==> src/rtl/fsm_state_coverage_monitor.sv <==
// Windowed coverage monitor for an FSM state stream: per-window report of unvisited legal
// states, illegal encodings, saturating transition count and a stuck-state flag.
module fsm_state_coverage_monitor #(
    parameter int unsigned STATE_W     = 2,
    parameter int unsigned NUM_STATES  = 3,
    parameter int unsigned CNT_W       = 8,
    parameter int unsigned WINDOW      = 64,
    parameter int unsigned STUCK_LIMIT = 16
) (
    input  logic                  clk,
    input  logic                  rst_n,
    input  logic [STATE_W-1:0]    state_in,
    input  logic                  state_vld,
    output logic                  rpt_valid,
    input  logic                  rpt_ready,
    output logic [2**STATE_W-1:0] rpt_unvisited,
    output logic                  rpt_illegal,
    output logic                  rpt_stuck,
    output logic [CNT_W-1:0]      rpt_trans_cnt
);

    localparam int unsigned NumEnc = 2**STATE_W;
    localparam int unsigned SampW  = $clog2(WINDOW + 1);
    localparam int unsigned RunW   = $clog2(STUCK_LIMIT + 1);

    localparam logic [SampW-1:0]   WindowLast = SampW'(WINDOW);
    localparam logic [RunW-1:0]    StuckLim   = RunW'(STUCK_LIMIT);
    localparam logic [STATE_W:0]   NumLegal   = (STATE_W + 1)'(NUM_STATES);
    localparam logic [CNT_W-1:0]   TransMax   = '1;

    typedef enum logic [1:0] {StIdle, StCollect, StReport} state_e;

    state_e               state_q, state_d;
    logic [NumEnc-1:0]    visited_q, visited_d;
    logic                 illegal_q, illegal_d;
    logic [CNT_W-1:0]     trans_q, trans_d;
    logic [RunW-1:0]      run_q, run_d;
    logic                 stuck_q, stuck_d;
    logic [STATE_W-1:0]   prev_q, prev_d;
    logic [SampW-1:0]     count_q, count_d;
    logic [NumEnc-1:0]    rpt_unvisited_q, rpt_unvisited_d;
    logic                 rpt_illegal_q, rpt_illegal_d;
    logic                 rpt_stuck_q, rpt_stuck_d;
    logic [CNT_W-1:0]     rpt_trans_q, rpt_trans_d;

    logic [NumEnc-1:0]    legal_mask;
    logic                 first, accept, changed;
    logic [NumEnc-1:0]    visited_upd;
    logic                 illegal_upd, stuck_upd;
    logic [CNT_W-1:0]     trans_upd;
    logic [RunW-1:0]      run_upd;
    logic [SampW-1:0]     count_upd;

    always_comb begin
        legal_mask = '0;
        for (int unsigned s = 0; s < NumEnc; s++) begin
            legal_mask[s] = (s < NUM_STATES);
        end
    end

    // Accumulators are all-zero in StIdle, so the first sample needs no special gating
    // beyond suppressing the transition and restarting the run.
    always_comb begin
        first       = (state_q == StIdle);
        accept      = state_vld && (state_q != StReport);
        changed     = !first && (state_in != prev_q);
        visited_upd = visited_q | (NumEnc'(1) << state_in);
        illegal_upd = illegal_q | ({1'b0, state_in} >= NumLegal);
        trans_upd   = (changed && trans_q != TransMax) ? trans_q + CNT_W'(1) : trans_q;
        if (first || changed) begin
            run_upd = RunW'(1);
        end else if (run_q == StuckLim) begin
            run_upd = run_q;
        end else begin
            run_upd = run_q + RunW'(1);
        end
        stuck_upd = stuck_q | (run_upd == StuckLim);
        count_upd = count_q + SampW'(1);
    end

    always_comb begin
        state_d         = state_q;
        visited_d       = visited_q;
        illegal_d       = illegal_q;
        trans_d         = trans_q;
        run_d           = run_q;
        stuck_d         = stuck_q;
        prev_d          = prev_q;
        count_d         = count_q;
        rpt_unvisited_d = rpt_unvisited_q;
        rpt_illegal_d   = rpt_illegal_q;
        rpt_stuck_d     = rpt_stuck_q;
        rpt_trans_d     = rpt_trans_q;

        if (accept) begin
            visited_d = visited_upd;
            illegal_d = illegal_upd;
            trans_d   = trans_upd;
            run_d     = run_upd;
            stuck_d   = stuck_upd;
            prev_d    = state_in;
            count_d   = count_upd;
        end

        unique case (state_q)
            StIdle: begin
                if (accept) begin
                    state_d = StCollect;
                end
            end
            StCollect: begin
                if (accept && count_upd == WindowLast) begin
                    state_d         = StReport;
                    rpt_unvisited_d = ~visited_upd & legal_mask;
                    rpt_illegal_d   = illegal_upd;
                    rpt_stuck_d     = stuck_upd;
                    rpt_trans_d     = trans_upd;
                    // Window is handed off to the report registers; start clean.
                    visited_d       = '0;
                    illegal_d       = 1'b0;
                    trans_d         = '0;
                    run_d           = '0;
                    stuck_d         = 1'b0;
                    prev_d          = '0;
                    count_d         = '0;
                end
            end
            StReport: begin
                if (rpt_ready) begin
                    state_d         = StIdle;
                    rpt_unvisited_d = '0;
                    rpt_illegal_d   = 1'b0;
                    rpt_stuck_d     = 1'b0;
                    rpt_trans_d     = '0;
                end
            end
            default: state_d = StIdle;
        endcase
    end

    always_ff @(posedge clk) begin
        if (!rst_n) begin
            state_q         <= StIdle;
            visited_q       <= '0;
            illegal_q       <= 1'b0;
            trans_q         <= '0;
            run_q           <= '0;
            stuck_q         <= 1'b0;
            prev_q          <= '0;
            count_q         <= '0;
            rpt_unvisited_q <= '0;
            rpt_illegal_q   <= 1'b0;
            rpt_stuck_q     <= 1'b0;
            rpt_trans_q     <= '0;
        end else begin
            state_q         <= state_d;
            visited_q       <= visited_d;
            illegal_q       <= illegal_d;
            trans_q         <= trans_d;
            run_q           <= run_d;
            stuck_q         <= stuck_d;
            prev_q          <= prev_d;
            count_q         <= count_d;
            rpt_unvisited_q <= rpt_unvisited_d;
            rpt_illegal_q   <= rpt_illegal_d;
            rpt_stuck_q     <= rpt_stuck_d;
            rpt_trans_q     <= rpt_trans_d;
        end
    end

    assign rpt_valid     = (state_q == StReport);
    assign rpt_unvisited = rpt_unvisited_q;
    assign rpt_illegal   = rpt_illegal_q;
    assign rpt_stuck     = rpt_stuck_q;
    assign rpt_trans_cnt = rpt_trans_q;

endmodule

==> config.mk <==
export PLATFORM = ihp-sg13g2
export DESIGN_NAME = fsm_state_coverage_monitor
export DESIGN_NICKNAME = d
export VERILOG_FILES = /design/src/rtl/fsm_state_coverage_monitor.sv
export SDC_FILE = /design/constraint.sdc
export NUM_CORES = 1
export LEC_CHECK = 0
export ABC_AREA = 1
export BUFFER_PORTS_ARGS = -buffer_cell sg13g2_buf_2
export CORE_MARGIN = 22
export CORE_UTILIZATION = 30
export DETAILED_ROUTE_END_ITERATION = 8
export HOLD_SLACK_MARGIN = 0.06
export SLEW_MARGIN = 20
export SYNTH_ARGS = -nofsm -noshare
export SYNTH_HDL_FRONTEND = slang
export SYNTH_SLANG_ARGS = --single-unit
==> constraint.sdc <==
create_clock -name clk -period 3.7 [get_ports clk]
set_clock_uncertainty 0.15 [all_clocks]
set_input_delay 0.37 -clock clk [delete_from_list [all_inputs] [get_ports clk]]
set_output_delay 0.37 -clock clk [all_outputs]
set_load 0.03 [all_outputs]
==> results of run 1 <==
## cell families after synthesis
kind of cell | count (synthesis) | share of synthesized area [%]
simple gates | 139 | 29.3
flops | 42 | 52.1
compound gates | 40 | 9.32
buf+inv | 34 | 5.97
xor+xnor | 8 | 2.94
other cells | 2 | 0.367
## worst max-delay path by stage
stage,depth (start not counted),start,slack (ps),endpoint
finish,11,state_q[0]$_SDFFE_PN0P_,1740,run_q[3]$_SDFF_PN0_
CTS,11,state_q[0]$_SDFFE_PN0P_,1730,run_q[3]$_SDFF_PN0_
global placement,10,state_vld,1670,stuck_q$_SDFF_PN0_
detailed placement,10,state_vld,1570,prev_q[1]$_SDFF_PN0_
global route,11,state_q[0]$_SDFFE_PN0P_,1590,prev_q[1]$_SDFF_PN0_
floorplan,7,state_vld,2160,rpt_trans_cnt[6]$_SDFFE_PN0P_
## Yosys cell counts (all sizes together)
cell type	count	area, sq um
nand2	52	388
nor2	48	388
dfrbpq	42	2060
a21oi	34	308
inv	26	147
nor3	19	187
buf	8	88.9
nand3	8	72.6
xnor2	8	116
nand4	5	54.4
o21ai	4	36.3
nand2b	3	27.2
nor2b	3	30.8
a21o	1	12.7
a22oi	1	10.8
and2	1	9.07
tiehi	1	7.26
tielo	1	7.26
## metrics by stage
stage | worst slack [ps] | total power [mW] | hold WS, ps | instances
4_1_cts | 1730 | 0.874 | 152 | 342
2_1_floorplan | 2160 | 0.665 | 117 | 306
3_5_place_dp | 1570 | 0.676 | 138 | 327
3_3_place_gp | 1670 | 0.675 | 137 | 327
5_1_grt | 1590 | 0.900 | 154 | 342
6_report | 1740 | 0.866 | 146 | 342
## power groups by stage
stage,combinational (mW),clock (mW),sequential (mW)
after global routing,0.0466,0.226,0.627
after global placement,0.0398,0,0.635
after CTS,0.0404,0.207,0.627
after detailed placement,0.0402,0,0.635
final,0.0406,0.198,0.628
after floorplan,0.0311,0,0.634
## state kept, by name (all words and copies together) (netlist names)
signal / cells
count_q: 7
illegal_q: 1
prev_q: 2
rpt_illegal: 1
rpt_stuck: 1
rpt_trans_cnt: 8
rpt_unvisited: 3
run_q: 5
state_q: 2
stuck_q: 1
trans_q: 8
visited_q: 3
## critical path, delay by kind of cell, from the launching register on
| family | cells | cell delay (ps) |
|---|---|---|
| buffers and inverters | 3 | 460 |
| and+or+nand+nor | 8 | 1010 |
| DFF | 1 | 210 |
## layout make-up
type                            instances  area, sq um
Clock inverter                          6         32.7
Multi-Input combinational cell        187         1640
Clock buffer                            9          131
Tie cell                               43          312
Sequential cell                        42         2060
Timing Repair Buffer                   29          245
Fill cell                             866         8390
Inverter                               26          147
## routing by layer
layer   global-route usage, %  up-vias  wire length [microns]
Metal2                   8.65      733                   3250
Metal4                 0.0717        0                    265
Metal3                   6.07       43                   2880
Metal5                      0        -                      0
Metal1                      -      995                      -
==> results.sh, run 1 <==
export IMPL_status="complete, no violations"
export IMPL_cts_tree="done"
export IMPL_clk_latency_ps=230
export IMPL_pwr_share_seq_pct=72.4
export IMPL_clockPowerShare_pct=22.9
export IMPL_firstDrtPassIters=4
export IMPL_dieWidth_microns=159
export IMPL_grt_overflow=0
export IMPL_r2r_end="run_q[3]$_SDFF_PN0_"
export IMPL_required_ps=3660
export IMPL_row_count=30
export IMPL_final_cell_area_sq_um=4570
export IMPL_crit_top_cell="nand2_2"
export IMPL_endpoint_kind="flop"
export IMPL_max_cap_viol_count=0
export IMPL_fmax_mhz=510
export IMPL_power_leakage_nw=533
export IMPL_grt_pass1_vias=1788
export IMPL_power_switching_mw=0.136
export IMPL_cts_sinks=42
export IMPL_cts_resized=0
export IMPL_critPathLaunchType="flop"
export IMPL_nets=344
export IMPL_dieArea_sq_um=25200
export IMPL_peakVddDrop_mv=1.43
export IMPL_gp_congestion=0.499
export IMPL_crit_slowest_cell="nand3_1"
export IMPL_antenna_found_initial=0
export IMPL_dieHeight_microns=159
export IMPL_yosysWarningCount=1
export IMPL_min_from="stuck_q$_SDFF_PN0_"
export IMPL_setup_violations=0
export IMPL_holdPathEnd="stuck_q$_SDFF_PN0_"
export IMPL_r2r_start="state_q[0]$_SDFFE_PN0P_"
export IMPL_wl_per_cell_microns=18.7
export IMPL_finish_utilization_pct=35.3
export IMPL_grt_pass1_wl_microns=10400
export IMPL_num_vias=1771
export IMPL_globalRouteTotalUtil_pct=3.62
export IMPL_final_cell_mix="49 x nand2_1, 42 x dfrbpq_1, 42 x tiehi"
export IMPL_numCtsBuffers=9
export IMPL_p_int_mw=0.729
export IMPL_layout_min_cycle_time_ps=1960
export IMPL_r2r_setup_slack_ps=1740
export IMPL_post_cts_setup_buffers=0
export IMPL_holdPathStages=2
export IMPL_ant_nets=0
export IMPL_drive_above_1_share_pct=13.5
export IMPL_synth_cells=265
export IMPL_cpPeakStageDelay_ps=250
export IMPL_critPathMaxFanout=8
export IMPL_power_density_nw_per_um2=190
export IMPL_pwr_share_comb_pct=4.7
export IMPL_drcViolationCount=0
export IMPL_diodes=0
export IMPL_ys_seq_area_share_pct=52.1
export IMPL_cts_buffer_depth=2
export IMPL_fin_crit_sh_pct=53.0
export IMPL_ys_ff_latch=42
export IMPL_root_buffer="buf_4"
export IMPL_routed_wl_microns=6400
export IMPL_hold_violations=0
export IMPL_arrival_ps=1920
export IMPL_drv_slew=0
export IMPL_finalSetupTns_ps=0
export IMPL_n_tap_cell=0
export IMPL_mappedNetlistArea_sq_um=3950
export IMPL_clkTransAtPathRegs_ps=50
export IMPL_fanout_violations=0
export IMPL_path_cells="inv_4 -> nand2_2 -> nand4_1 -> nor3_2 -> nand3_1 -> nor2_2 -> nand2_2 -> nand2_2 -> buf_1 -> buf_1 -> nor2_2"
export IMPL_final_common_cell="nand2_1"
export IMPL_vias_per_cell=5.18
export IMPL_coreArea_sq_um=13000
export IMPL_drt_iter0_drc=92
export IMPL_dpl_cell_area_sq_um=4400
export IMPL_tightest_slew_ps=294
export IMPL_postCtsHoldBufs=0
export IMPL_postSynthAreaPerCell_sq_um=14.9
export IMPL_rsz0062_at_grt="false"
export IMPL_grt_max_degree=9
export IMPL_ys_types=25
export IMPL_reg2reg_depth=11
export IMPL_ios=21
export IMPL_areaGrowthSynthToFinish_pct=15.6
export IMPL_port_buffer_count=19
export IMPL_slew_headroom_pct=88.3
export IMPL_start_util_pct=30.5
export IMPL_dp_hpwl_microns=5140
export IMPL_hold_class="reg -> reg"
export IMPL_cts_max_level=3
export IMPL_path_class="reg -> reg"
export IMPL_switching_share_pct=15.7
Power figures use the tool's default switching activity.
==> run 2, diff against run 1 <==
clock period = 1.9 ns   (was 3.7 ns; I/O delays follow)
==> results.sh, run 2 (same netlist as run 1, synthesis figures left out) <==
export IMPL_status="complete, no violations"
export IMPL_power_switching_mw=0.267
export IMPL_wl_metal3_microns=3060
export IMPL_fanout_violations=0
export IMPL_wl_metal4_microns=74
export IMPL_setup_violations=0
export IMPL_arrival_ps=1770
export IMPL_diodes=0
export IMPL_cts_sinks=42
export IMPL_gp_congestion=0.504
export IMPL_fmax_mhz=553
export IMPL_dp_cells=327
export IMPL_layout_min_cycle_time_ps=1810
export IMPL_drive_above_1_share_pct=14.0
export IMPL_coreArea_sq_um=13000
export IMPL_grt_pass1_vias=1865
export IMPL_reg2reg_depth=11
export IMPL_r2r_start="state_q[0]$_SDFFE_PN0P_"
export IMPL_r2r_setup_slack_ps=200
export IMPL_firstDrtPassIters=4
export IMPL_fin_cells=349
export IMPL_fin_crit_sh_pct=95.2
export IMPL_cts_tree="done"
export IMPL_switching_share_pct=15.7
export IMPL_n_tap_cell=0
export IMPL_critPathMaxFanout=8
export IMPL_hold_class="in -> reg"
export IMPL_dp_hpwl_microns=5250
export IMPL_clk_latency_ps=220
export IMPL_endpoint_kind="flop"
export IMPL_cpPeakStageDelay_ps=340
export IMPL_dieHeight_microns=159
export IMPL_rsz0062_at_grt="false"
export IMPL_nets=351
export IMPL_drt_iter0_drc=57
export IMPL_required_ps=1860
export IMPL_clockPowerShare_pct=22.7
export IMPL_hold_violations=0
export IMPL_globalRouteTotalUtil_pct=3.69
export IMPL_wl_per_cell_microns=18.8
export IMPL_tightest_slew_ps=321
export IMPL_r2r_end="visited_q[1]$_SDFF_PN0_"
export IMPL_p_total_mw=1.69
export IMPL_crit_top_cell="nand2_2"
export IMPL_crit_buf_inv=4
export IMPL_final_cell_mix="49 x nand2_1, 42 x dfrbpq_1, 42 x tiehi"
export IMPL_critPathLaunchType="input pin"
export IMPL_whs_ps=83.2
export IMPL_routed_wl_microns=6550
export IMPL_root_buffer="buf_4"
export IMPL_min_from="state_in[0]"
export IMPL_dpl_cell_area_sq_um=4410
export IMPL_power_density_nw_per_um2=363
export IMPL_finalSetupTns_ps=0
export IMPL_areaGrowthSynthToFinish_pct=18.0
export IMPL_grt_max_degree=9
export IMPL_grt_pass1_wl_microns=10600
export IMPL_crit_slowest_cell="dlygate4sd3_1"
export IMPL_power_leakage_nw=532
export IMPL_final_cell_area_sq_um=4660
export IMPL_numCtsBuffers=9
export IMPL_slew_headroom_pct=87.2
export IMPL_drv_slew=0
export IMPL_vias_per_cell=5.11
export IMPL_routedLengthmetal2_microns=3420
export IMPL_ios=21
export IMPL_num_vias=1785
export IMPL_max_cap_viol_count=0
export IMPL_drcViolationCount=0
export IMPL_clkTransAtPathRegs_ps=40
export IMPL_path_cells="dlygate4sd3_1 -> buf_2 -> nand4_1 -> nor3_2 -> nand3_1 -> buf_1 -> nor2_2 -> nand2_2 -> nand2_2 -> buf_4 -> nor3_1"
export IMPL_pwr_share_comb_pct=5.1
export IMPL_final_common_cell="nand2_1"
export IMPL_holdPathStages=3
export IMPL_holdPathEnd="visited_q[1]$_SDFF_PN0_"
export IMPL_peakVddDrop_mv=3.95
export IMPL_path_class="in -> reg"
export IMPL_antenna_found_initial=0
export IMPL_cts_buffer_depth=2
export IMPL_crit_family="simple AND/OR/NAND/NOR gates"
export IMPL_ant_nets=0
export IMPL_dieArea_sq_um=25200
export IMPL_pwr_share_seq_pct=72.2
export IMPL_grt_overflow=0
export IMPL_dieWidth_microns=159
export IMPL_p_int_mw=1.43
export IMPL_cts_max_level=3
export IMPL_start_util_pct=30.5
export IMPL_port_buffer_count=19
export IMPL_row_count=30
[run 2: changes by cell type in the layout (fill, tap and decap cells not counted), sizes merged]
cell,change
buf,+4
dlygate4sd3,+3
[run 2: worst reg2reg max path, stage by stage (launching register included)]
cell      delay [ps]
dfrbpq_1         210
inv_4             30
nand2_2           50
nand4_1          180
nor3_2           160
nand3_1          200
buf_1            120
nor2_2            60
nand2_2           90
nand2_2          120
buf_4            160
nor3_1            50
[run 2: worst max path at each step]
| stage | to | startpoint | slack [ps] | depth (start not counted) |
|---|---|---|---|---|
| floorplan | rpt_trans_cnt[6]$_SDFFE_PN0P_ | state_q[0]$_SDFFE_PN0P_ | 460 | 9 |
| global placement | rpt_illegal$_SDFFE_PN0P_ | state_vld | 240 | 8 |
| detailed placement | rpt_trans_cnt[4]$_SDFFE_PN0P_ | state_vld | 180 | 9 |
| CTS | rpt_trans_cnt[4]$_SDFFE_PN0P_ | state_vld | 50 | 10 |
| global route | visited_q[1]$_SDFF_PN0_ | state_vld | 7 | 11 |
| finish | visited_q[1]$_SDFF_PN0_ | state_vld | 90 | 11 |
[run 2: cell type report]
type                            count  area [sq um]
Inverter                           26           147
Sequential cell                    42          2060
Clock inverter                      6          32.7
Fill cell                         848          8290
Timing Repair Buffer               36           339
Multi-Input combinational cell    187          1640
Tie cell                           43           312
Clock buffer                        9           131
[run 2: stage by stage]
step | utilization, % | worst slack (ps)
4_1_cts | 35.7 | 51.2
3_3_place_gp | 34.0 | 239
5_1_grt | 36.0 | 7.34
2_1_floorplan | - | 463
3_5_place_dp | 34.0 | 181
6_report | 36.0 | 91.1
[run 2: power by group through the flow]
stage,Combinational (mW),Clock (mW),Sequential [mW]
2_1_floorplan,0.0605,0,1.24
3_3_place_gp,0.0778,0,1.24
3_5_place_dp,0.0795,0,1.24
4_1_cts,0.0838,0.400,1.22
5_1_grt,0.0975,0.433,1.22
6_report,0.0863,0.384,1.22
[run 2: routing by layer]
metal / vias to the layer above / part of all wire (%) / track usage (%)
Metal2: 758 / 52 / 8.85
Metal5: - / 0 / 0
Metal1: 1007 / - / -
Metal3: 20 / 47 / 6.22
Metal4: 0 / 1.1 / 0
[run 2: timing repair]
action                                  CTS  global route
hold endpoints to repair                  7             0
endpoints found under the setup margin    0            21
hold buffers                              3             0
setup buffers                             0             4
gates resized for setup                   0             3
==> run 3, diff against run 2 <==
--- a/config.mk
+++ b/config.mk
@@ -11,5 +11,5 @@
 export CORE_UTILIZATION = 30
 export DETAILED_ROUTE_END_ITERATION = 8
-export HOLD_SLACK_MARGIN = 0.06
+export PLACE_DENSITY_LB_ADDON = 0.12
 export SLEW_MARGIN = 20
 export SYNTH_ARGS = -nofsm -noshare
==> constraint.sdc (replaced) <==
create_clock -name clk -period 1.9 [get_ports clk]
set_clock_uncertainty 0.15 [all_clocks]
set_input_delay 0.38 -clock clk [delete_from_list [all_inputs] [get_ports clk]]
set_output_delay 0.38 -clock clk [all_outputs]
set_load 0.03 [all_outputs]
==> results.sh, run 3 (same netlist as run 1, synthesis figures left out) <==
export IMPL_status="complete, no violations"
export IMPL_peakVddDrop_mv=4.84
export IMPL_power_density_nw_per_um2=369
export IMPL_cpPeakStageDelay_ps=210
export IMPL_tightest_slew_ps=321
export IMPL_routed_wl_microns=6950
export IMPL_cts_buffer_depth=2
export IMPL_layout_min_cycle_time_ps=1660
export IMPL_fmax_mhz=604
export IMPL_ios=21
export IMPL_clkTransAtPathRegs_ps=50
export IMPL_dp_cells=331
export IMPL_finalSetupTns_ps=0
export IMPL_globalRouteTotalUtil_pct=4.08
export IMPL_multi_input_area_sq_um=1640
export IMPL_ant_nets=0
export IMPL_firstDrtPassIters=3
export IMPL_n_tap_cell=0
export IMPL_vias_per_cell=5.10
export IMPL_dieWidth_microns=159
export IMPL_antenna_found_initial=0
export IMPL_required_ps=1870
export IMPL_nets=348
export IMPL_grt_pass1_vias=1882
export IMPL_max_cap_viol_count=0
export IMPL_start_util_pct=30.5
export IMPL_arrival_ps=1620
export IMPL_cts_resized=0
export IMPL_crit_slowest_cell="dfrbpq_1"
export IMPL_clk_latency_ps=240
export IMPL_seq_area_sq_um=2060
export IMPL_num_vias=1765
export IMPL_path_cells="inv_4 -> nand2_2 -> nand4_1 -> nor3_2 -> nand3_1 -> nor3_2 -> nor2b_2 -> buf_2 -> nand2_1 -> a21oi_1"
export IMPL_final_cell_mix="49 x nand2_1, 42 x dfrbpq_1, 42 x tiehi"
export IMPL_hold_violations=0
export IMPL_dp_hpwl_microns=5420
export IMPL_post_cts_setup_buffers=0
export IMPL_rsz0062_at_grt="false"
export IMPL_hold_class="reg -> reg"
export IMPL_dieArea_sq_um=25200
export IMPL_slew_headroom_pct=87.2
export IMPL_drt_iter0_drc=57
export IMPL_numCtsBuffers=9
export IMPL_row_count=30
export IMPL_crit_top_cell="nor3_2"
export IMPL_path_class="reg -> reg"
export IMPL_drcViolationCount=0
export IMPL_wl_per_cell_microns=20.1
export IMPL_gp_congestion=0.489
export IMPL_postCtsHoldBufs=0
export IMPL_fin_cells=346
export IMPL_diodes=0
export IMPL_endpoint_kind="flop"
export IMPL_root_buffer="buf_4"
export IMPL_areaGrowthSynthToFinish_pct=17.4
export IMPL_setup_slack_ps=245
export IMPL_fillers=880
export IMPL_port_buffer_count=19
export IMPL_setup_violations=0
export IMPL_grt_max_degree=9
export IMPL_drive_above_1_share_pct=15.0
export IMPL_grt_overflow=0
export IMPL_dieHeight_microns=159
export IMPL_critPathLaunchType="flop"
export IMPL_final_common_cell="nand2_1"
export IMPL_power_leakage_nw=525
export IMPL_fin_crit_sh_pct=87.1
export IMPL_cts_max_level=3
export IMPL_cts_sinks=42
export IMPL_critPathMaxFanout=8
export IMPL_fanout_violations=0
export IMPL_grt_pass1_wl_microns=11400
export IMPL_cts_tree="done"
export IMPL_coreArea_sq_um=13000
export IMPL_pre_cts_ws_ps=44.2
export IMPL_drv_slew=0
## run 3: cell count changes in the layout (fill, tap and decap cells not counted)
cell / change
buf_8: +2
buf_2: +3
buf_4: -2
buf_1: -3
dlygate4sd3_1: -3
## run 3: stage by stage
step / hold slack, ps / instance area (sq um) / power [mW] / utilization, %
floorplan: 117 / 4250 / 1.30 / -
global placement: 134 / 4470 / 1.32 / 34.5
detailed placement: 134 / 4470 / 1.32 / 34.5
CTS: 149 / 4640 / 1.73 / 35.8
global route: 166 / 4640 / 1.78 / 35.8
finish: 143 / 4640 / 1.71 / 35.8
## run 3: layout make-up
cell class	instances	share of cell area, %
Sequential cell	42	44.4
Multi-Input combinational cell	187	35.4
Timing Repair Buffer	33	6.77
Tie cell	43	6.73
Inverter	26	3.17
Clock buffer	9	2.82
Clock inverter	6	0.705
## run 3: layer usage
metal	global-route usage [%]	routed length [microns]	vias up
Metal1	-	-	1001
Metal2	10.2	3790	760
Metal3	6.58	3150	4
Metal4	0	8	0
Metal5	0	0	-
## run 3: final timing paths
kind                            from                       endpoint  slack, ps  depth (start not counted)
max          state_q[0]$_SDFFE_PN0P_  rpt_unvisited[1]$_SDFFE_PN0P_        240                         10
min               stuck_q$_SDFF_PN0_             stuck_q$_SDFF_PN0_        140                          2
max reg2reg  state_q[0]$_SDFFE_PN0P_  rpt_unvisited[1]$_SDFFE_PN0P_        240                         10
min reg2reg       stuck_q$_SDFF_PN0_             stuck_q$_SDFF_PN0_        140                          2
## run 3: power by group
part / internal, mW / total (mW) / switching (mW)
registers: 1.21 / 1.22 / 0.00915
logic: 0.0284 / 0.0855 / 0.0571
clock network: 0.184 / 0.401 / 0.217
## run 3: worst max-delay path, delay by kind of cell, from the launching register on
kind / cells / cell delay (ps)
flip-flops: 1 / 210
buffers and inverters: 2 / 190
AND/OR/NAND/NOR: 7 / 920
AO/OA/AOI/OAI: 1 / 60
